## config.mk

```make
export PLATFORM = asap7
export DESIGN_NAME = hwpe_dma_seq
export DESIGN_NICKNAME = d
export VERILOG_FILES = /design/src/rtl/hwpe_dma_seq.sv
export SDC_FILE = /design/constraint.sdc
export NUM_CORES = 1
export LEC_CHECK = 0
export BUFFER_PORTS_ARGS = -buffer_cell BUFx2_ASAP7_75t_R
export CAP_MARGIN = 10
export CORE_MARGIN = 3
export CORE_UTILIZATION = 30
export CORNER = TC
export CTS_BUF_LIST = BUFx16f_ASAP7_75t_R
export CTS_CLUSTER_DIAMETER = 25
export CTS_CLUSTER_SIZE = 10
export DETAILED_ROUTE_END_ITERATION = 16
export HOLD_SLACK_MARGIN = 15.0
export PLACE_DENSITY = 0.46
export SLEW_MARGIN = 15
export SYNTH_ARGS = -nofsm -noshare
export SYNTH_HDL_FRONTEND = slang
export SYNTH_SLANG_ARGS = --single-unit
export TNS_END_PERCENT = 100
```

## constraint.sdc

```tcl
# times in ps, capacitances in fF
create_clock -name clk -period 740 [get_ports clk]
set_clock_uncertainty 20 [all_clocks]
set_input_delay 74 -clock clk [delete_from_list [all_inputs] [get_ports clk]]
set_output_delay 74 -clock clk [all_outputs]
set_load 3 [all_outputs]
```

## src/rtl/hwpe_dma_seq.sv

```systemverilog
// -----------------------------------------------------------------------------
// hwpe_dma_seq
//
// Autonomous load sequencer for the HWPE. One start command makes it fetch
// 64-bit words from an external read port and stream them into the HWPE SRAM
// write port in three phases:
//   FMAP1 : fmap_base               -> HWPE address 0
//   FMAP2 : fmap_base + fmap2_off   -> FMEM_ADDR2_START
//   KERN  : kernel_base             -> KMEM_ADDR_START
// Empty phases are skipped. When the last write has retired a single-cycle
// done pulse is produced so the MCU can start issuing EAI instructions.
//
// Parameters
//   ADDR_WIDTH        width of dma_wa (must match the HWPE address width)
//   FMEM_ADDR2_START  HWPE byte address of fmap bank 2
//   KMEM_ADDR_START   HWPE byte address of the kernel SRAM
//   MAX_OUT           maximum outstanding read requests (1..8)
//
// Ports
//   clk, rst_n                 clock, asynchronous active-low reset
//   start                      one-cycle command, fields sampled when !busy
//   fmap_base, fmap2_off       source address of bank 1, offset of bank 2
//   fmap_words                 64-bit words per fmap bank
//   kernel_base, kernel_words  source address / word count of kernel data
//   busy, done                 sequence status, done is a one-cycle pulse
//   rd_req_valid/ready/addr    read request channel (valid/ready handshake)
//   rd_rsp_valid/data          in-order read response, no back-pressure
//   dma_wen/dma_wa/dma_wd      HWPE SRAM write port (registered)
//   chksum                     running XOR of written words
//
// Build option
//   HWPE_DMA_SEQ_CHKSUM_EN     when defined, chksum accumulates the XOR of
//                              every written word since the last accepted
//                              start; otherwise chksum is tied to zero.
// -----------------------------------------------------------------------------
module hwpe_dma_seq #(
  parameter int unsigned            ADDR_WIDTH       = 16,
  parameter logic [ADDR_WIDTH-1:0]  FMEM_ADDR2_START = 16'h4000,
  parameter logic [ADDR_WIDTH-1:0]  KMEM_ADDR_START  = 16'h8000,
  parameter int unsigned            MAX_OUT          = 4
) (
  input  logic                  clk,
  input  logic                  rst_n,

  input  logic                  start,
  input  logic [31:0]           fmap_base,
  input  logic [31:0]           fmap2_off,
  input  logic [15:0]           fmap_words,
  input  logic [31:0]           kernel_base,
  input  logic [15:0]           kernel_words,
  output logic                  busy,
  output logic                  done,

  output logic                  rd_req_valid,
  input  logic                  rd_req_ready,
  output logic [31:0]           rd_req_addr,
  input  logic                  rd_rsp_valid,
  input  logic [63:0]           rd_rsp_data,

  output logic                  dma_wen,
  output logic [ADDR_WIDTH-1:0] dma_wa,
  output logic [63:0]           dma_wd,

  output logic [63:0]           chksum
);

  typedef enum logic [2:0] {
    S_IDLE,
    S_FMAP1,
    S_FMAP2,
    S_KERN,
    S_DRAIN,
    S_DONE
  } state_e;

  // ---------------------------------------------------------------------------
  // State
  // ---------------------------------------------------------------------------
  state_e                  state_q, state_d;

  // Command fields captured on an accepted start.
  logic [31:0]             fmap1_src_q, fmap1_src_d;
  logic [31:0]             fmap2_src_q, fmap2_src_d;
  logic [31:0]             kern_src_q,  kern_src_d;
  logic [15:0]             fmap_words_q, fmap_words_d;
  logic [15:0]             kern_words_q, kern_words_d;

  // Per-phase counters: requests issued and responses received.
  logic [15:0]             iss_q, iss_d;
  logic [15:0]             rsp_q, rsp_d;

  // Registered SRAM write port.
  logic                    wen_q, wen_d;
  logic [ADDR_WIDTH-1:0]   wa_q,  wa_d;
  logic [63:0]             wd_q,  wd_d;

  // ---------------------------------------------------------------------------
  // Current-phase decode
  // ---------------------------------------------------------------------------
  logic                    phase_active;
  logic [15:0]             phase_words;
  logic [31:0]             phase_src;
  logic [ADDR_WIDTH-1:0]   phase_dst;

  // NOTE: every signal written in an always_comb gets a default value first,
  // so no path through the block leaves it unassigned and no latch is inferred.
  always_comb begin
    phase_active = 1'b0;
    phase_words  = '0;
    phase_src    = '0;
    phase_dst    = '0;
    unique case (state_q)
      S_FMAP1: begin
        phase_active = 1'b1;
        phase_words  = fmap_words_q;
        phase_src    = fmap1_src_q;
        phase_dst    = '0;
      end
      S_FMAP2: begin
        phase_active = 1'b1;
        phase_words  = fmap_words_q;
        phase_src    = fmap2_src_q;
        phase_dst    = FMEM_ADDR2_START;
      end
      S_KERN: begin
        phase_active = 1'b1;
        phase_words  = kern_words_q;
        phase_src    = kern_src_q;
        phase_dst    = KMEM_ADDR_START;
      end
      default: ;
    endcase
  end

  // ---------------------------------------------------------------------------
  // Request / response handling
  // ---------------------------------------------------------------------------
  logic [15:0]             outstanding;
  logic                    req_fire;
  logic                    rsp_take;
  logic                    phase_end;
  logic                    start_acc;

  assign outstanding  = iss_q - rsp_q;

  // Valid depends only on registered state, so the address stays stable for
  // as long as the request waits for ready.
  assign rd_req_valid = phase_active
                      && (iss_q < phase_words)
                      && (outstanding < 16'(MAX_OUT));
  assign rd_req_addr  = phase_active ? (phase_src + {13'd0, iss_q, 3'd0}) : '0;
  assign req_fire     = rd_req_valid && rd_req_ready;

  // Responses with nothing outstanding (e.g. stragglers from before a reset)
  // are dropped instead of being written somewhere.
  assign rsp_take     = phase_active && rd_rsp_valid && (outstanding != 16'd0);

  // A phase ends only after all its responses have arrived, so no response can
  // ever be attributed to the wrong phase. The final write of the phase is on
  // the port during this cycle.
  assign phase_end    = phase_active && (rsp_q == phase_words);

  assign start_acc    = start && !busy;

  // ---------------------------------------------------------------------------
  // Next-state logic
  // ---------------------------------------------------------------------------
  always_comb begin
    state_d      = state_q;
    fmap1_src_d  = fmap1_src_q;
    fmap2_src_d  = fmap2_src_q;
    kern_src_d   = kern_src_q;
    fmap_words_d = fmap_words_q;
    kern_words_d = kern_words_q;
    iss_d        = iss_q;
    rsp_d        = rsp_q;
    wen_d        = 1'b0;
    wa_d         = wa_q;
    wd_d         = wd_q;

    if (req_fire) begin
      iss_d = iss_q + 16'd1;
    end

    if (rsp_take) begin
      rsp_d = rsp_q + 16'd1;
      wen_d = 1'b1;
      wa_d  = phase_dst + ADDR_WIDTH'({rsp_q, 3'b000});
      wd_d  = rd_rsp_data;
    end

    unique case (state_q)
      S_IDLE, S_DONE: begin
        state_d = S_IDLE;
        if (start_acc) begin
          fmap1_src_d  = fmap_base;
          fmap2_src_d  = fmap_base + fmap2_off;
          kern_src_d   = kernel_base;
          fmap_words_d = fmap_words;
          kern_words_d = kernel_words;
          iss_d        = '0;
          rsp_d        = '0;
          // With nothing to move the sequence still passes through DRAIN so
          // busy is seen for one cycle and done follows two cycles after start.
          if (fmap_words != 16'd0) begin
            state_d = S_FMAP1;
          end else if (kernel_words != 16'd0) begin
            state_d = S_KERN;
          end else begin
            state_d = S_DRAIN;
          end
        end
      end

      S_FMAP1: begin
        // FMAP2 shares the word count, so it is never empty here.
        if (phase_end) begin
          state_d = S_FMAP2;
          iss_d   = '0;
          rsp_d   = '0;
        end
      end

      S_FMAP2: begin
        if (phase_end) begin
          iss_d = '0;
          rsp_d = '0;
          if (kern_words_q != 16'd0) begin
            state_d = S_KERN;
          end else begin
            state_d = S_DRAIN;
          end
        end
      end

      S_KERN: begin
        if (phase_end) begin
          state_d = S_DRAIN;
          iss_d   = '0;
          rsp_d   = '0;
        end
      end

      // One extra cycle so the last write has retired before done.
      S_DRAIN: state_d = S_DONE;

      default: state_d = S_IDLE;
    endcase
  end

  // ---------------------------------------------------------------------------
  // Registers
  // ---------------------------------------------------------------------------
  // NOTE: sequential state is updated with non-blocking assignments only, so
  // every flop samples the values of the previous cycle regardless of the
  // order in which the simulator evaluates processes.
  always_ff @(posedge clk or negedge rst_n) begin
    if (!rst_n) begin
      state_q      <= S_IDLE;
      fmap1_src_q  <= '0;
      fmap2_src_q  <= '0;
      kern_src_q   <= '0;
      fmap_words_q <= '0;
      kern_words_q <= '0;
      iss_q        <= '0;
      rsp_q        <= '0;
      wen_q        <= 1'b0;
      wa_q         <= '0;
      wd_q         <= '0;
    end else begin
      state_q      <= state_d;
      fmap1_src_q  <= fmap1_src_d;
      fmap2_src_q  <= fmap2_src_d;
      kern_src_q   <= kern_src_d;
      fmap_words_q <= fmap_words_d;
      kern_words_q <= kern_words_d;
      iss_q        <= iss_d;
      rsp_q        <= rsp_d;
      wen_q        <= wen_d;
      wa_q         <= wa_d;
      wd_q         <= wd_d;
    end
  end

  // ---------------------------------------------------------------------------
  // Outputs
  // ---------------------------------------------------------------------------
  assign busy    = (state_q == S_FMAP1) || (state_q == S_FMAP2)
                || (state_q == S_KERN)  || (state_q == S_DRAIN);
  assign done    = (state_q == S_DONE);
  assign dma_wen = wen_q;
  assign dma_wa  = wa_q;
  assign dma_wd  = wd_q;

`ifdef HWPE_DMA_SEQ_CHKSUM_EN
  logic [63:0] chk_q, chk_d;

  // Accumulates the word actually presented on the write port; the last
  // write is folded in before done, so the value is final while done is high.
  always_comb begin
    chk_d = chk_q;
    if (start_acc) begin
      chk_d = '0;
    end else if (wen_q) begin
      chk_d = chk_q ^ wd_q;
    end
  end

  always_ff @(posedge clk or negedge rst_n) begin
    if (!rst_n) begin
      chk_q <= '0;
    end else begin
      chk_q <= chk_d;
    end
  end

  assign chksum = chk_q;
`else
  assign chksum = 64'h0;
`endif

endmodule

```

## asap7_excerpts/config.mk

```make
# Excerpt of asap7/config.mk
# A value set with ?= is a default, which the design's own settings replace.
export DONT_USE_CELLS          = *x1p*_ASAP7* *xp*_ASAP7*
export DONT_USE_CELLS          += SDF* ICG*
export MIN_ROUTING_LAYER       ?= M2
export MIN_CLK_ROUTING_LAYER   ?= M4
export MAX_ROUTING_LAYER       ?= M7
```

## asap7_excerpts/tech.lef

```lef
# Excerpt of asap7/lef/asap7_tech_1x_201209.lef
LAYER M1
  TYPE ROUTING ;
  DIRECTION VERTICAL ;
  PITCH 0.036 ;
  WIDTH 0.018 ;
END M1
LAYER M2
  TYPE ROUTING ;
  DIRECTION HORIZONTAL ;
  WIDTH 0.018 ;
  PITCH 0.045 0.036 ;
END M2
LAYER M3
  TYPE ROUTING ;
  DIRECTION VERTICAL ;
  PITCH 0.036 ;
  WIDTH 0.018 ;
END M3
LAYER M4
  TYPE ROUTING ;
  DIRECTION HORIZONTAL ;
  PITCH 0.048 ;
  WIDTH 0.024 ;
END M4
LAYER M5
  TYPE ROUTING ;
  DIRECTION VERTICAL ;
  PITCH 0.048 ;
  WIDTH 0.024 ;
END M5
LAYER M6
  TYPE ROUTING ;
  DIRECTION HORIZONTAL ;
  PITCH 0.064 ;
  WIDTH 0.032 ;
END M6
LAYER M7
  TYPE ROUTING ;
  DIRECTION VERTICAL ;
  PITCH 0.064 ;
  WIDTH 0.032 ;
  TYPE ROUTING ;
  DIRECTION VERTICAL ;
END M7
# Excerpt of asap7/lef/asap7sc7p5t_28_R_1x_220121a.lef
SITE asap7sc7p5t
  CLASS CORE ;
  SIZE 0.054 BY 0.270 ;
END asap7sc7p5t
```

## asap7_excerpts/setRC.tcl

```tcl
# Excerpt of asap7/setRC.tcl
# Resistance in kohm and capacitance in fF, per um of wire. Final timing uses extracted values instead.
set_layer_rc -layer M2 -resistance 4.62311E-02 -capacitance 1.84542E-01
set_layer_rc -layer M3 -resistance 3.63251E-02 -capacitance 1.53955E-01
set_layer_rc -layer M4 -resistance 2.03083E-02 -capacitance 1.89434E-01
set_layer_rc -layer M5 -resistance 1.93005E-02 -capacitance 1.71593E-01
set_layer_rc -layer M6 -resistance 1.18619E-02 -capacitance 1.76146E-01
set_layer_rc -layer M7 -resistance 1.25311E-02 -capacitance 1.47030E-01
set_wire_rc -signal -resistance 3.23151E-02 -capacitance 1.73323E-01
set_wire_rc -clock -resistance 5.13971E-02 -capacitance 1.44549E-01
```

## asap7_excerpts/cells.lib

```liberty
/* Parts of the Liberty data used for synthesis and timing (excerpt, values as in the source).
   Cells: for some kinds of gate, the type with the most total area after synthesis of run 1. It
   also covers part of the worst setup path after synthesis of run 1. Delay tables are given for
   some arcs of that path, cut to the rows and columns near its slews and loads. Of an arc's
   conditions, only those that set its delay on the path are kept. The other tables are samples, cut
   to their first index points. Units and nominal conditions, the same in each file, are given once.
   Other cells, attributes and tables are omitted. */
/* asap7/lib/NLDM/asap7sc7p5t_AO_RVT_TT_nldm_211120.lib.gz */
library (asap7sc7p5t_AO_RVT_TT_nldm_211120) {
  delay_model : table_lookup;
  capacitive_load_unit (1,ff);
  leakage_power_unit : "1pW";
  time_unit : "1ps";
  voltage_unit : "1V";
  nom_temperature : 25;
  nom_voltage : 0.7;
  operating_conditions (PVT_0P7V_25C) {
    process : 1;
    temperature : 25;
    voltage : 0.7;
  }
  lu_table_template (delay_template_7x7_x1) {
    variable_1 : input_net_transition;
    variable_2 : total_output_net_capacitance;
  }
  cell (AO21x1_ASAP7_75t_R) {
    area : 0.08748;
    leakage_power () {
      value : 121.333;
    }
    pin (Y) {
      direction : output;
      function : "(A1 * A2) + (B)";
      timing () {
        related_pin : "A1";
        timing_sense : positive_unate;
        timing_type : combinational;
        cell_rise (delay_template_7x7_x1) {
          index_1 ("20, 40");
          index_2 ("2.88, 5.76, 11.52");
          values ( \
            "29.3142, 40.8346, 63.5969", \
            "32.6803, 44.2963, 67.0603" \
          );
        }
      }
    }
    pin (A1) {
      direction : input;
      capacitance : 0.556025;
    }
    pin (A2) {
      direction : input;
      capacitance : 0.57002;
    }
    pin (B) {
      direction : input;
      capacitance : 0.570737;
    }
  }
}
/* asap7/lib/NLDM/asap7sc7p5t_INVBUF_RVT_TT_nldm_220122.lib.gz */
library (asap7sc7p5t_INVBUF_RVT_TT_nldm_211120) {
  lu_table_template (delay_template_7x7_x1) {
    variable_1 : input_net_transition;
    variable_2 : total_output_net_capacitance;
  }
  cell (BUFx2_ASAP7_75t_R) {
    area : 0.0729;
    leakage_power () {
      value : 136.426;
    }
    pin (Y) {
      direction : output;
      function : "A";
    }
    pin (A) {
      direction : input;
      capacitance : 0.534279;
    }
  }
  cell (BUFx3_ASAP7_75t_R) {
    area : 0.08748;
    pin (Y) {
      direction : output;
      function : "A";
      timing () {
        related_pin : "A";
        timing_sense : positive_unate;
        timing_type : combinational;
        cell_fall (delay_template_7x7_x1) {
          index_1 ("5, 10, 20");
          index_2 ("2.88, 5.76, 11.52");
          values ( \
            "18.8667, 22.6254, 29.2754", \
            "20.5664, 24.3236, 30.9962", \
            "24.2364, 27.9728, 34.4761" \
          );
        }
      }
    }
    pin (A) {
      direction : input;
      capacitance : 0.62959;
    }
  }
}
/* asap7/lib/NLDM/asap7sc7p5t_SEQ_RVT_TT_nldm_220123.lib */
library (asap7sc7p5t_SEQ_RVT_TT_nldm_220123) {
  lu_table_template (delay_template_7x7) {
    variable_1 : input_net_transition;
    variable_2 : total_output_net_capacitance;
  }
  power_lut_template (passive_power_template_7x1) {
    variable_1 : input_transition_time;
  }
  cell (DFFASRHQNx1_ASAP7_75t_R) {
    area : 0.37908;
    leakage_power () {
      value : 288.555;
    }
    pin (QN) {
      direction : output;
      function : "IQN";
      timing () {
        related_pin : "CLK";
        timing_sense : non_unate;
        timing_type : rising_edge;
        cell_fall (delay_template_7x7) {
          index_1 ("5, 10, 20");
          index_2 ("0.72, 1.44");
          values ( \
            "52.3163, 58.133", \
            "54.0278, 59.8579", \
            "57.3852, 63.2169" \
          );
        }
      }
    }
    pin (CLK) {
      direction : input;
      capacitance : 0.462899;
      internal_power () {
        when : "(!D * !RESETN * !SETN * !QN)";
        rise_power (passive_power_template_7x1) {
          index_1 ("5, 10");
          values ( \
            "0.267014, 0.264108" \
          );
        }
      }
    }
    pin (D) {
      direction : input;
      capacitance : 0.561679;
    }
    pin (RESETN) {
      direction : input;
      capacitance : 0.73979;
    }
    pin (SETN) {
      direction : input;
      capacitance : 1.07945;
    }
    ff (IQN,IQNN) {
      clear : "!SETN";
      clocked_on : "CLK";
      next_state : "!D";
      preset : "!RESETN";
    }
  }
}
/* asap7/lib/NLDM/asap7sc7p5t_SIMPLE_RVT_TT_nldm_211120.lib.gz */
library (asap7sc7p5t_SIMPLE_RVT_TT_nldm_211120) {
  lu_table_template (delay_template_7x7_x1) {
    variable_1 : input_net_transition;
    variable_2 : total_output_net_capacitance;
  }
  cell (AND2x2_ASAP7_75t_R) {
    area : 0.08748;
    leakage_power () {
      value : 149.786;
    }
    pin (Y) {
      direction : output;
      function : "(A * B)";
    }
    pin (A) {
      direction : input;
      capacitance : 0.483326;
    }
    pin (B) {
      direction : input;
      capacitance : 0.526322;
    }
  }
  cell (AND3x1_ASAP7_75t_R) {
    area : 0.08748;
    pin (Y) {
      direction : output;
      function : "(A * B * C)";
      timing () {
        related_pin : "C";
        timing_sense : positive_unate;
        timing_type : combinational;
        cell_rise (delay_template_7x7_x1) {
          index_1 ("20, 40");
          index_2 ("0.72, 1.44, 2.88, 5.76, 11.52");
          values ( \
            "26.0358, 29.7683, 36.2138, 48.0218, 70.8849", \
            "28.9377, 32.7618, 39.3041, 51.1692, 74.0579" \
          );
        }
      }
    }
    pin (A) {
      direction : input;
      capacitance : 0.589755;
    }
    pin (B) {
      direction : input;
      capacitance : 0.553015;
    }
    pin (C) {
      direction : input;
      capacitance : 0.55229;
    }
  }
  cell (MAJx2_ASAP7_75t_R) {
    area : 0.13122;
    pin (Y) {
      direction : output;
      function : "(A * B) + (A * C) + (B * C)";
      timing () {
        related_pin : "C";
        timing_sense : positive_unate;
        timing_type : combinational;
        when : "(!A * B)";
        cell_fall (delay_template_7x7_x1) {
          index_1 ("5, 10, 20");
          index_2 ("1.44, 2.88");
          values ( \
            "27.1026, 30.654", \
            "28.7274, 32.2831", \
            "31.6061, 35.1627" \
          );
        }
      }
    }
    pin (A) {
      direction : input;
      capacitance : 0.597618;
    }
    pin (B) {
      direction : input;
      capacitance : 1.12771;
    }
    pin (C) {
      direction : input;
      capacitance : 0.95901;
    }
  }
  cell (OR4x1_ASAP7_75t_R) {
    area : 0.10206;
    pin (Y) {
      direction : output;
      function : "(A) + (B) + (C) + (D)";
      timing () {
        related_pin : "C";
        timing_sense : positive_unate;
        timing_type : combinational;
        cell_fall (delay_template_7x7_x1) {
          index_1 ("5, 10, 20");
          index_2 ("0.72, 1.44");
          values ( \
            "35.9731, 40.037", \
            "37.0221, 41.0928", \
            "39.0437, 43.1296" \
          );
        }
      }
    }
    pin (A) {
      direction : input;
      capacitance : 0.596175;
    }
    pin (B) {
      direction : input;
      capacitance : 0.551855;
    }
    pin (C) {
      direction : input;
      capacitance : 0.547777;
    }
    pin (D) {
      direction : input;
      capacitance : 0.567232;
    }
  }
  cell (XNOR2x2_ASAP7_75t_R) {
    area : 0.16038;
    leakage_power () {
      value : 236.537;
    }
    pin (Y) {
      direction : output;
      function : "(A * B) + (!A * !B)";
    }
    pin (A) {
      direction : input;
      capacitance : 0.972655;
    }
    pin (B) {
      direction : input;
      capacitance : 0.940348;
    }
  }
}
```

Word level (Yosys, flattened, before mapping)

Cells that the tools add are included.

Output and inout port bits: 180
Register bits: 244
Logic and storage cells: 71
ROM bits: 0
RAM bits: 0
Latch bits: 0
Bits of input ports: 197
Memories kept: 0

Shifts and indexed selects: 0
$mul: 0
Equal/unequal tests: 9
Add/sub/neg operators: 6
Div/mod/pow operators: 0
Bitwise gates (word level): 0
$lt $le $gt $ge: 2
Mux-type cells: 22
Reductions and logical operators: 21

Operators with widths:

| kind                    | number |
|---|---|
| $pmux W16 S2            | 4 |
| $mux W16                | 6 |
| $pmux W32 S3            | 1 |
| $reduce_bool A16 Y1     | 4 |
| $add A16 B1 Y16 const B | 2 |
| $add A32 B19 Y32        | 1 |
| $add A32 B32 Y32        | 1 |
| $mux W32                | 1 |
| $mux W3                 | 7 |
| $add A16 B16 Y16        | 1 |
| $eq A16 B16 Y1          | 1 |
| $lt A16 B16 Y1          | 1 |
| $lt A16 B3 Y1 const B   | 1 |
| $sub A16 B16 Y16        | 1 |
| $pmux W3 S5             | 1 |
| $logic_and A1 B1 Y1     | 7 |
| $eq A3 B2 Y1 const B    | 2 |
| $eq A3 B3 Y1 const B    | 2 |
| $ne A2 B2 Y1 const B    | 3 |
| $reduce_or A2 Y1        | 2 |
| $eq A3 B1 Y1 const B    | 1 |
| $logic_not A3 Y1        | 1 |
| $logic_or A1 B1 Y1      | 3 |
| $reduce_and A3 Y1       | 1 |
| 4 further kinds         | 5 |

Depth between registers and ports, before layout

Gate-level depths: netlist of run 1.

Depth after elaboration: 10
Mapped depth: 16
Mapped depth without buffers: 14

Worst setup path before layout of run 1

No wires, ideal clock.

Kind: reg-to-output
Start point: register state_q[1]
End point: output port rd_req_addr[26]
Stages on the path, launching flop included: 17
Path slack: 119.4 ps
Buffers on the path: 4
Data required time: 646.0 ps
Data arrival time: 526.6 ps
Path through: DFFASRHQNx1 BUFx6f BUFx6f BUFx6f BUFx3 OR4x1 OAI21x1 FAx1 MAJx2 MAJx2 OAI21x1 AO21x1 AO221x2 AND3x1 AND3x1 AND3x1 AO21x2

Cells in the longest elaborated chain, start to end: 4
Elaborated cells between the ends (all ways): 8
Classes of those cells: 1 x add/sub; 3 x eq/ne; 3 x mux; 1 x reduce/logical

Ends and longest elaborated chain:

| what                                                    | RTL line | source |
|---|---|---|
| start, declared                                         | 79       | `state_e state_q, state_d;` |
| start signal, assigned                                  | 271      | `state_q <= state_d;` |
| $eq A3 B2 Y1 / $eq A3 B1 Y1 (equally long branches)     | 112      | `unique case (state_q)` |
| $pmux W32 S3 / $reduce_or A3 Y1 (equally long branches) | n/a      |  |
| $add A32 B19 Y32 / $mux W1 (equally long branches)      | 151, 112 |  |
| $mux W32 *                                              | 151      | `assign rd_req_addr = phase_active ? (phase_src + {13'd0, iss_q, 3'd0}) : '0;` |
| end, declared                                           | 56       | `output logic [31:0] rd_req_addr,` |

Every way passes the cells marked *; elsewhere a longest branch is shown, timed or not.

Worst setup path in the final report of run 1

Ends and elaborated chain as after synthesis.

The excerpt's cells in the synthesized netlist of run 1

Instances and area:

| library cell                  | number | area (sq um) |
|---|---|---|
| DFFASRHQNx1                   | 241    | 91.358 |
| AO21x1                        | 236    | 20.645 |
| AND2x2                        | 185    | 16.184 |
| XNOR2x2                       | 84     | 13.472 |
| BUFx2                         | 148    | 10.789 |
| AND3x1                        | 123    | 10.760 |
| MAJx2                         | 64     | 8.398 |
| OR4x1                         | 22     | 2.245 |
| BUFx3                         | 15     | 1.312 |
| types not in the excerpt (45) | 783    | 76.210 |
| total                         | 1901   | 251.374 |

Worst setup path after synthesis of run 1, arc by arc

No wires, ideal clock.

Kind: reg-to-output
Clock arrival at the launching flip-flop: 0.0 ps

Arcs:

| library cell | pins    | transitions | input slew (ps) | fanout | output load (fF) | cell delay (ps) |
|---|---|---|---|---|---|---|
| DFFASRHQNx1  | CLK->QN | rise->fall  | 0.0             | 1      | 1.20             | 54.5 |
| BUFx6f       | A->Y    | fall->fall  | 25.6            | 9      | 9.32             | 27.5 |
| BUFx6f       | A->Y    | fall->fall  | 15.6            | 10     | 7.94             | 23.3 |
| BUFx6f       | A->Y    | fall->fall  | 13.8            | 10     | 8.17             | 22.8 |
| BUFx3        | A->Y    | fall->fall  | 14.0            | 10     | 6.64             | 26.8 |
| OR4x1        | C->Y    | fall->fall  | 19.4            | 1      | 1.25             | 41.9 |
| OAI21x1      | B->Y    | fall->rise  | 18.3            | 3      | 4.10             | 17.7 |
| FAx1         | B->CON  | rise->fall  | 46.5            | 2      | 1.52             | 33.1 |
| MAJx2        | A->Y    | fall->fall  | 38.9            | 1      | 0.96             | 35.1 |
| MAJx2        | C->Y    | fall->fall  | 11.3            | 2      | 2.07             | 30.6 |
| OAI21x1      | A1->Y   | fall->rise  | 14.5            | 2      | 1.52             | 16.6 |
| AO21x1       | A1->Y   | rise->rise  | 21.9            | 5      | 3.33             | 31.5 |
| AO221x2      | B1->Y   | rise->rise  | 33.1            | 5      | 3.01             | 41.4 |
| AND3x1       | A->Y    | rise->rise  | 22.0            | 4      | 2.71             | 36.0 |
| AND3x1       | C->Y    | rise->rise  | 29.5            | 4      | 3.15             | 38.8 |
| AND3x1       | C->Y    | rise->rise  | 33.3            | 1      | 0.57             | 27.1 |
| AO21x2       | B->Y    | rise->rise  | 12.0            | 1      | 3.00             | 21.6 |

Data arrival time: 526.6 ps
Data required time: 646.0 ps
Path slack: 119.4 ps

==> results.yml, run 1 <==
floorplanning:
  core-area_um2: 827
  rows: 106
  die_h_um: 34.9
  die_area_um2: 1220
  start_util_pct: 30.4
  die_w_um: 34.9
  ios: 377
worst_setup_path:
  max_stage_delay_ps: 72
  cp.arrival_ps: 621
  cp_top_family: "simple AND/OR/NAND/NOR gates"
  cpMaxStageDelayCell: "DFFASRHQNx1"
  worstPathCellList: "BUFx3 > INVx4 > BUFx10 > AND3x1 > OAI21x1 > XNOR2x2 > AND2x2 > AND3x1 > AND4x1 > AO221x2 > AND3x2 > AND3x2 > AND3x1 > AO21x2 > BUFx2"
  cp-start-kind: "flop"
  end_kind: "output port"
  path_class: "flop to output port"
  required_ps: 646
  cp_common_cell: "AND3x1"
  critPathMaxFanout: 42
  crit_buf_inv: 4
final_layout:
  finalNonFillerCells: 2948
  syn_to_final_growth_pct: 25.1
  diodes: 0
  fillerInstances: 4273
  drive_gt1_share_pct: 47.3
  fin_util_pct: 38.0
  fin_nets: 2880
drt:
  routedWlPerCell_um: 2.68
  drt_iter0_markers: 330
  ant_nets: 0
  avgViaCountPerCell: 6.73
  num_vias: 19800
  wl_um: 7890
  drt-pass1-iter-count: 5
  drc: 0
global_routing:
  grt_max_degree: 86
  gr-total-overflow: 0
  grt_pass1_vias: 18300
  grt_usage_pct: 7.43
  grt_pass1_wl_um: 11400
cts:
  h-tree-depth: 1
  cts_tree: "done"
  numCtsBuffers: 28
  cts-root-buf: "BUFx16f"
  clock_sinks: 241
  path_clk_slew_ps: 11
  clockBufferDepth: 3
  clk_latency_ps: 81
hold_path:
  hold_path_class: "primary input to asynchronous set/reset pin"
job:
  maxCapViolCount: 0
synthesis:
  ys_seq_elements: 241
  synthFlopType: "DFFASRHQNx1"
  syn_area_per_cell_um2: 0.132
  yosys.area.top_type: "DFFASRHQNx1"
  synth.yosys.seq_area_share_pct: 36.3
  ys_warn_count: 1
  syn_area_um2: 251
  synth_cells: 1901
  synth_top_area_share_pct: 36.3
  synth_cell_type_count: 54
  async_flop_share_pct: 100
  synth.area.top_cells: "DFFASRHQNx1, AO21x1, AND2x2"
power:
  power_density_nw_per_um2: 7090
  p_total_mw: 2.23
  leakagePower_nw: 241
  max-vdd-ir-drop_v: 0.00339
timing:
  final_max_slew_viol_count: 0
  fmax_mhz: 1400
  period_share_pct: 96.6
  rsz0062_at_grt: "no"
  finalSetupTns_ps: 0
  max-slew-margin-rel_pct: 31.6
  finalHoldViolCount: 0
  fin_crit_ps: 715
  setup_viol_count_final: 0
  worstMarginPinSlew_ps: 219
placed_design:
  placedCellCount: 2627
  io_buffers: 309
  gp_congestion: 0.569
  hpwlAfterDp_um: 6070
status:
  status: "finished clean"
## through the flow
| step | setup WS [ps] | cell area [um^2] | hold slack (ps) |
|---|---|---|---|
| after floorplan | 119 | 265 | 32.8 |
| after global placement | 77.3 | 283 | 40.8 |
| after global routing | 1.65 | 315 | 19.0 |
| final | 25.3 | 315 | 19.4 |
| after detailed placement | 74.4 | 283 | 40.8 |
| after CTS | 3.50 | 313 | 15.3 |
## final timing paths
kind | startpoint | endpoint | slack (ps) | cells after the start
hold reg to reg | fmap2_src_q[0]$_DFFE_PN0P_ | fmap2_src_q[0]$_DFFE_PN0P_ | 41 | 1
max in group asynchronous | rst_n | fmap1_src_q[23]$_DFFE_PN0P_ | 591 | 4
hold / removal | rst_n | dma_wa[8]$_DFFE_PN0P_ | 19 | 3
min in group clk | fmap_base[3] | fmap1_src_q[3]$_DFFE_PN0P_ | 22 | 3
setup reg to reg | state_q[1]$_DFFE_PN0P_ | iss_q[12]$_DFF_PN0_ | 109 | 12
setup / recovery | state_q[1]$_DFFE_PN0P_ | rd_req_addr[26] | 25 | 15
## power by group
group / total [mW] / internal [mW] / switching [mW]
clock network: 0.431 / 0.268 / 0.163
logic: 1.17 / 0.602 / 0.566
registers: 0.630 / 0.528 / 0.102
## tightest hold or removal path, cell delays in order
cell and delay [ps]:
BUFx2 14, BUFx6f 17, BUFx8 40
## kinds of logic after synthesis
logic type	after synthesis	synth area share, %
AO/OA/AOI/OAI	478	19.7
XOR/XNOR	156	9.99
adder cells (fa/ha/maj)	66	3.50
buffers and inverters	372	9.33
flip-flops	241	36.3
other	2	0.0348
AND/OR/NAND/NOR	586	21.1
## layout by cell type, fill, tap and decap left out, types with 6 or more instances in the layout
cell,netlist,layout
BUFx2,148,588
DFFASRHQNx1,241,241
TIEHIx1,1,241
AO21x1,236,235
AND2x2,185,185
INVx1,181,180
AND3x1,123,121
OA21x2,93,93
NAND2x1,86,85
XNOR2x2,84,84
NOR2x1,82,82
TIELOx1,1,67
XOR2x2,65,65
MAJx2,64,64
OA211x2,56,56
BUFx16f,0,30
BUFx3,15,28
OAI21x1,25,25
OR2x2,24,24
OR4x1,22,22
OR3x1,21,21
AOI21x1,18,18
AND4x1,15,15
OAI22x1,12,12
INVx2,6,8
AO32x1,8,8
OR5x1,8,8
XNOR2x1,6,6
OA31x2,6,6
AND5x1,6,6
## area by class of cell
cell class                 instances  area (um^2)  share of cell area (%)
multi-input combinational       1286          137                    43.4
sequential                       241         91.4                    29.0
timing repair buffer             627         47.3                    15.0
tie                              308         13.5                    4.28
clock buffer                      29         9.30                    2.96
inverter                         189         8.46                    2.69
tap                              266         7.76                    2.47
clock inverter                     2        0.365                   0.116
## flip-flops by register name, indices dropped and copies added, names as in the netlist
| name | flops |
|---|---|
| iss_q | 16 |
| dma_wd | 64 |
| fmap2_src_q | 32 |
| dma_wen | 1 |
| rsp_q | 16 |
| kern_src_q | 32 |
| fmap_words_q | 16 |
| state_q | 3 |
| kern_words_q | 16 |
| dma_wa | 13 |
| fmap1_src_q | 32 |
## cell usage after synthesis (3+ instances only)
cell,count
OA211x2,56
AND5x1,6
INVx1,181
AND4x1,15
AND3x1,123
XOR2x2,65
OAI22x1,12
BUFx4f,7
AOI22x1,4
AO32x1,8
AO21x1,236
AOI21x1,18
OR5x1,8
NOR3x1,3
BUFx2,148
OA22x2,4
OR3x1,21
AND2x2,185
OR2x2,24
OAI21x1,25
INVx2,6
MAJx2,64
NOR2x1,82
BUFx6f,11
XNOR2x2,84
AND4x2,5
OA31x2,6
BUFx3,15
NAND2x1,86
OR4x1,22
OA21x2,93
DFFASRHQNx1,241
XNOR2x1,6
AO22x1,5
## metal layers
| metal | global-route usage (%) | part of all wire (%) | vias to the layer above | wire, um |
|---|---|---|---|---|
| M5 | 2.08 | 5.0 | 0 | 394 |
| M4 | 3.67 | 11 | 229 | 884 |
| M7 | 0 | 0 | - | 0 |
| M1 | - | - | 7502 | - |
| M6 | 0 | 0 | 0 | 0 |
| M2 | 16.9 | 41 | 11100 | 3200 |
| M3 | 13.8 | 43 | 1023 | 3420 |
## what timing repair did
item,CTS,global route
setup buffers,1,6
hold buffers,281,0
gates cloned,0,1
endpoints found under the setup margin,5,5
endpoints found under the hold margin,234,0
pin swaps,1,2
Power figures use the tool's default switching activity.
==> run 2, diff against run 1 <==
BUFFER_PORTS_ARGS = -buffer_cell BUFx3_ASAP7_75t_R   (was -buffer_cell BUFx2_ASAP7_75t_R)
==> run 2 against run 1 <==
Die area unchanged. Maximum frequency is 0.38% higher. Sequential power is essentially flat. Worst hold slack gained 4.3 ps. Combinational power is 3% higher. Register-to-register slack got worse by 8 ps. First-iteration DRC count rose by 7.3%. Design area up 1.7%. Highest routed layer unchanged.
==> results.yml, run 2 (synthesized netlist as in run 1, its figures left out) <==
global_routing:
  grt_pass1_vias: 18400
  grt_usage_pct: 7.52
  grt_pass1_wl_um: 11600
  grt_max_degree: 97
  gr-total-overflow: 0
drt:
  highest_layer: "M5"
  routed-wl-m4_um: 864
  avgViaCountPerCell: 6.76
  num_vias: 20100
  drt-pass1-iter-count: 4
  wl_um: 7950
  route.m3.wl_um: 3470
  drt_iter0_markers: 354
  m2Wirelength_um: 3240
  drc: 0
  ant_nets: 0
  routedWlPerCell_um: 2.68
final_layout:
  drive_gt1_share_pct: 47.6
  layout_common_cells: "BUFx3, BUFx2, DFFASRHQNx1, TIEHIx1, AO21x1"
  diodes: 0
  syn_to_final_growth_pct: 27.2
  largest_reg_flops: 64
  fin_nets: 2898
  mostFrequentLayoutCell: "BUFx3"
  finalNonFillerCells: 2966
  fillerInstances: 4169
worst_setup_path:
  end_kind: "output port"
  required_ps: 646
  worstPathCellList: "INVx3 > AO21x1 > OAI21x1 > FAx1 > MAJx2 > MAJx2 > OAI21x1 > AO21x1 > AO221x2 > AND3x2 > AND3x1 > AND3x1 > AO21x2 > BUFx3"
  max_stage_delay_ps: 81
  path_class: "flop to output port"
  cp-start-kind: "flop"
  cp.arrival_ps: 618
  critPathMaxFanout: 18
  cpMaxStageDelayCell: "DFFASRHQNx1"
timing:
  rsz0062_at_grt: "no"
  final_max_slew_viol_count: 0
  fin_crit_ps: 712
  worstMarginPinSlew_ps: 221
  whs_ps: 23.6
  fmax_mhz: 1400
  period_share_pct: 96.2
  setup_viol_count_final: 0
  max-slew-margin-rel_pct: 30.8
  finalHoldViolCount: 0
  finalSetupTns_ps: 0
floorplanning:
  die_area_um2: 1220
  rows: 106
  die_w_um: 34.9
  die_h_um: 34.9
  start_util_pct: 30.4
  ios: 377
  core-area_um2: 827
cts:
  cts-root-buf: "BUFx16f"
  path_clk_slew_ps: 14
  cts_tree: "done"
  h-tree-depth: 1
  clock_sinks: 241
  clockBufferDepth: 3
  clk_latency_ps: 83
  numCtsBuffers: 28
power:
  p_total_mw: 2.27
  power_density_nw_per_um2: 7090
  leakagePower_nw: 251
  max-vdd-ir-drop_v: 0.00277
placed_design:
  gp_congestion: 0.571
  placedCellCount: 2627
  io_buffers: 309
  hpwlAfterDp_um: 6070
status:
  status: "finished clean"
hold_path:
  hold_path_class: "primary input to flop"
job:
  maxCapViolCount: 0
## run 2: timing repair
action | CTS | global route
setup endpoints to repair | 1 | 3
hold endpoints to repair | 232 | 0
setup buffers | 2 | 1
hold buffers | 305 | 0
pin swaps | 0 | 3
## run 2: where the power goes
group / switching [mW] / internal (mW)
clock network: 0.167 / 0.261
logic: 0.574 / 0.636
registers: 0.100 / 0.528
total: 0.841 / 1.42
## run 2: final timing paths
kind	startpoint	endpoint	slack (ps)	cells past startpoint
worst min register to register	fmap2_src_q[1]$_DFFE_PN0P_	fmap2_src_q[1]$_DFFE_PN0P_	42	1
worst max register to register	iss_q[7]$_DFF_PN0_	dma_wd[11]$_DFFE_PN0P_	102	12
max in group asynchronous	rst_n	dma_wd[38]$_DFFE_PN0P_	551	6
worst max-delay path	state_q[1]$_DFFE_PN0P_	rd_req_addr[26]	28	14
min in group asynchronous	rst_n	kern_src_q[11]$_DFFE_PN0P_	31	5
worst min-delay path	kernel_words[0]	kern_words_q[0]$_DFFE_PN0P_	24	4
## run 2: per-layer routing
layer / vias up / global-route usage, %
M1: 7539 / -
M2: 11300 / 17.4
M3: 1032 / 13.9
M4: 225 / 3.47
M5: 0 / 2.04
M6: 0 / 0
M7: - / 0
## run 2: metrics by stage
step                instance area (um^2)  util, %  setup WS [ps]
floorplan                            265        -            119
global placement                     287     34.8           95.9
detailed placement                   287     34.8           92.6
CTS                                  320     38.7           2.32
global route                         320     38.7          0.131
finish                               320     38.7           28.0
## run 2: worst max-delay path: cells and delay by family (launching register included)
| family | cells | cell delay, ps |
|---|---|---|
| fa+ha+maj | 3 | 103 |
| flops | 1 | 81 |
| compound gates | 6 | 177 |
| buf+inv | 2 | 54 |
| simple gates | 3 | 113 |
## run 2: final cells by class
| class | instances | area (um^2) | area share [%] |
|---|---|---|---|
| Multi-Input combinational cell | 1286 | 136 | 42.7 |
| Sequential cell | 241 | 91.4 | 28.6 |
| Timing Repair Buffer | 645 | 52.6 | 16.4 |
| Tie cell | 308 | 13.5 | 4.21 |
| Clock buffer | 28 | 8.98 | 2.81 |
| Inverter | 189 | 8.43 | 2.63 |
| Tap cell | 266 | 7.76 | 2.43 |
| Clock inverter | 3 | 0.744 | 0.232 |
==> run 3, diff against run 2 <==
CORE_ASPECT_RATIO = 0.6   (was default)
clock period = 693 ps   (was 740 ps; I/O delays follow)
==> run 3 against run 2 <==
Sequential share of layout area down 0.18 points. Global-route usage rose by 0.18 points. Highest routed layer unchanged. Cell count is 0.74% lower. Total power grew 7.5%. Critical endpoint is now rd_req_addr[18]. Design area rose by 0.62%.
==> results.yml, run 3 (synthesized netlist as in run 1, its figures left out) <==
cts:
  h-tree-depth: 1
  clk_latency_ps: 83
  clockBufferDepth: 3
  cts-root-buf: "BUFx16f"
  cts_tree: "done"
  clock_sinks: 241
  path_clk_slew_ps: 11
  numCtsBuffers: 28
floorplanning:
  ios: 377
  die_h_um: 28.4
  start_util_pct: 30.4
  die_area_um2: 1230
  die_w_um: 43.4
  rows: 82
  core-area_um2: 826
drt:
  drc: 0
  drt-pass1-iter-count: 4
  ant_nets: 0
  wl_um: 8310
  route.m3.wl_um: 3580
  routedWlPerCell_um: 2.82
  drt_iter0_markers: 344
  highest_layer: "M5"
  avgViaCountPerCell: 7.07
  num_vias: 20800
  m2Wirelength_um: 3500
  routed-wl-m4_um: 675
power:
  p_total_mw: 2.44
  max-vdd-ir-drop_v: 0.00284
  power_density_nw_per_um2: 7570
  leakagePower_nw: 257
hold_path:
  hold_path_class: "primary input to flop"
timing:
  finalSetupTns_ps: 0
  fmax_mhz: 1480
  period_share_pct: 97.2
  finalHoldViolCount: 0
  setup_viol_count_final: 0
  whs_ps: 21.6
  rsz0062_at_grt: "no"
  final_max_slew_viol_count: 0
  fin_crit_ps: 674
  max-slew-margin-rel_pct: 27.9
  worstMarginPinSlew_ps: 231
  fin_ws_ps: 19.3
status:
  status: "finished clean"
worst_setup_path:
  end_kind: "output port"
  path_class: "flop to output port"
  worstPathCellList: "BUFx12 > NAND2x1 > BUFx12 > OA211x2 > OR3x1 > AO32x1 > OA211x2 > OR3x1 > OA21x2 > NOR2x1 > AO32x1 > XOR2x2 > AND2x2 > BUFx3"
  max_stage_delay_ps: 71
  required_ps: 604
  critPathMaxFanout: 61
  cp.arrival_ps: 584
  cpMaxStageDelayCell: "DFFASRHQNx1"
  cp-start-kind: "flop"
final_layout:
  fin_area_um2: 322
  fin_nets: 2936
  fillerInstances: 4126
  mostFrequentLayoutCell: "BUFx3"
  drive_gt1_share_pct: 48.4
  fin_util_pct: 39.0
  finalNonFillerCells: 2944
  largest_reg_flops: 64
  layout_common_cells: "BUFx3, BUFx2, DFFASRHQNx1, TIEHIx1, AO21x1"
  diodes: 0
  syn_to_final_growth_pct: 28.0
placed_design:
  placed_area_um2: 287
  gp_congestion: 0.568
  placedCellCount: 2576
  pre_cts_ws_ps: 51.4
  hpwlAfterDp_um: 6240
  io_buffers: 309
global_routing:
  grt_usage_pct: 7.70
  grt_pass1_vias: 18700
  grt_max_degree: 94
  grt_pass1_wl_um: 11800
  gr-total-overflow: 0
job:
  maxCapViolCount: 0
## run 3: power by group
part           switching [mW]  total [mW]  internal [mW]
clock                   0.181       0.460          0.278
sequential              0.107       0.670          0.564
combinational           0.617        1.31          0.688
total                   0.905        2.44           1.53
## run 3: metal layers
| metal | global-route usage, % | vias to the layer above |
|---|---|---|
| M7 | 0 | - |
| M6 | 0 | 0 |
| M5 | 2.65 | 0 |
| M4 | 2.36 | 321 |
| M3 | 14.2 | 1165 |
| M2 | 18.5 | 11700 |
| M1 | - | 7613 |
## run 3: final cells by class
type / count / area, um^2 / area share, %
flip-flops and latches: 241 / 91.4 / 28.4
repair buffers: 683 / 56.0 / 17.4
well taps: 206 / 6.01 / 1.87
inverters: 189 / 8.47 / 2.63
multi-input cells: 1286 / 137 / 42.5
clock inverters: 3 / 0.744 / 0.231
clock buffers: 28 / 8.98 / 2.79
tie cells: 308 / 13.5 / 4.19
## run 3: final timing paths
path	startpoint	to	slack, ps	depth (start not counted)
worst max-delay path	state_q[2]$_DFFE_PN0P_	rd_req_addr[18]	19	14
worst min-delay path	kernel_words[2]	kern_words_q[2]$_DFFE_PN0P_	22	4
worst max register to register	iss_q[8]$_DFF_PN0_	dma_wd[15]$_DFFE_PN0P_	48	13
worst min register to register	fmap2_src_q[0]$_DFFE_PN0P_	fmap2_src_q[0]$_DFFE_PN0P_	42	1
max in group asynchronous	rst_n	fmap2_src_q[20]$_DFFE_PN0P_	471	5
min in group asynchronous	rst_n	fmap_words_q[10]$_DFFE_PN0P_	33	4
## run 3: repair_timing
item | in CTS | in global routing
gates cloned | 2 | 0
resized for setup | 17 | 1
hold buffers | 327 | 0
pin swaps | 2 | 6
hold endpoints to repair | 245 | 0
setup endpoints to repair | 10 | 4
setup buffers | 5 | 3
## run 3: worst max-delay path, delay by kind of cell, from the launching register on
kind	cells	cell delay, ps
AOI/OAI and AO/OA	5	179
xor gates and xnor gates	1	28
buffers and inverters	3	97
DFF	1	71
and+or+nand+nor	5	116
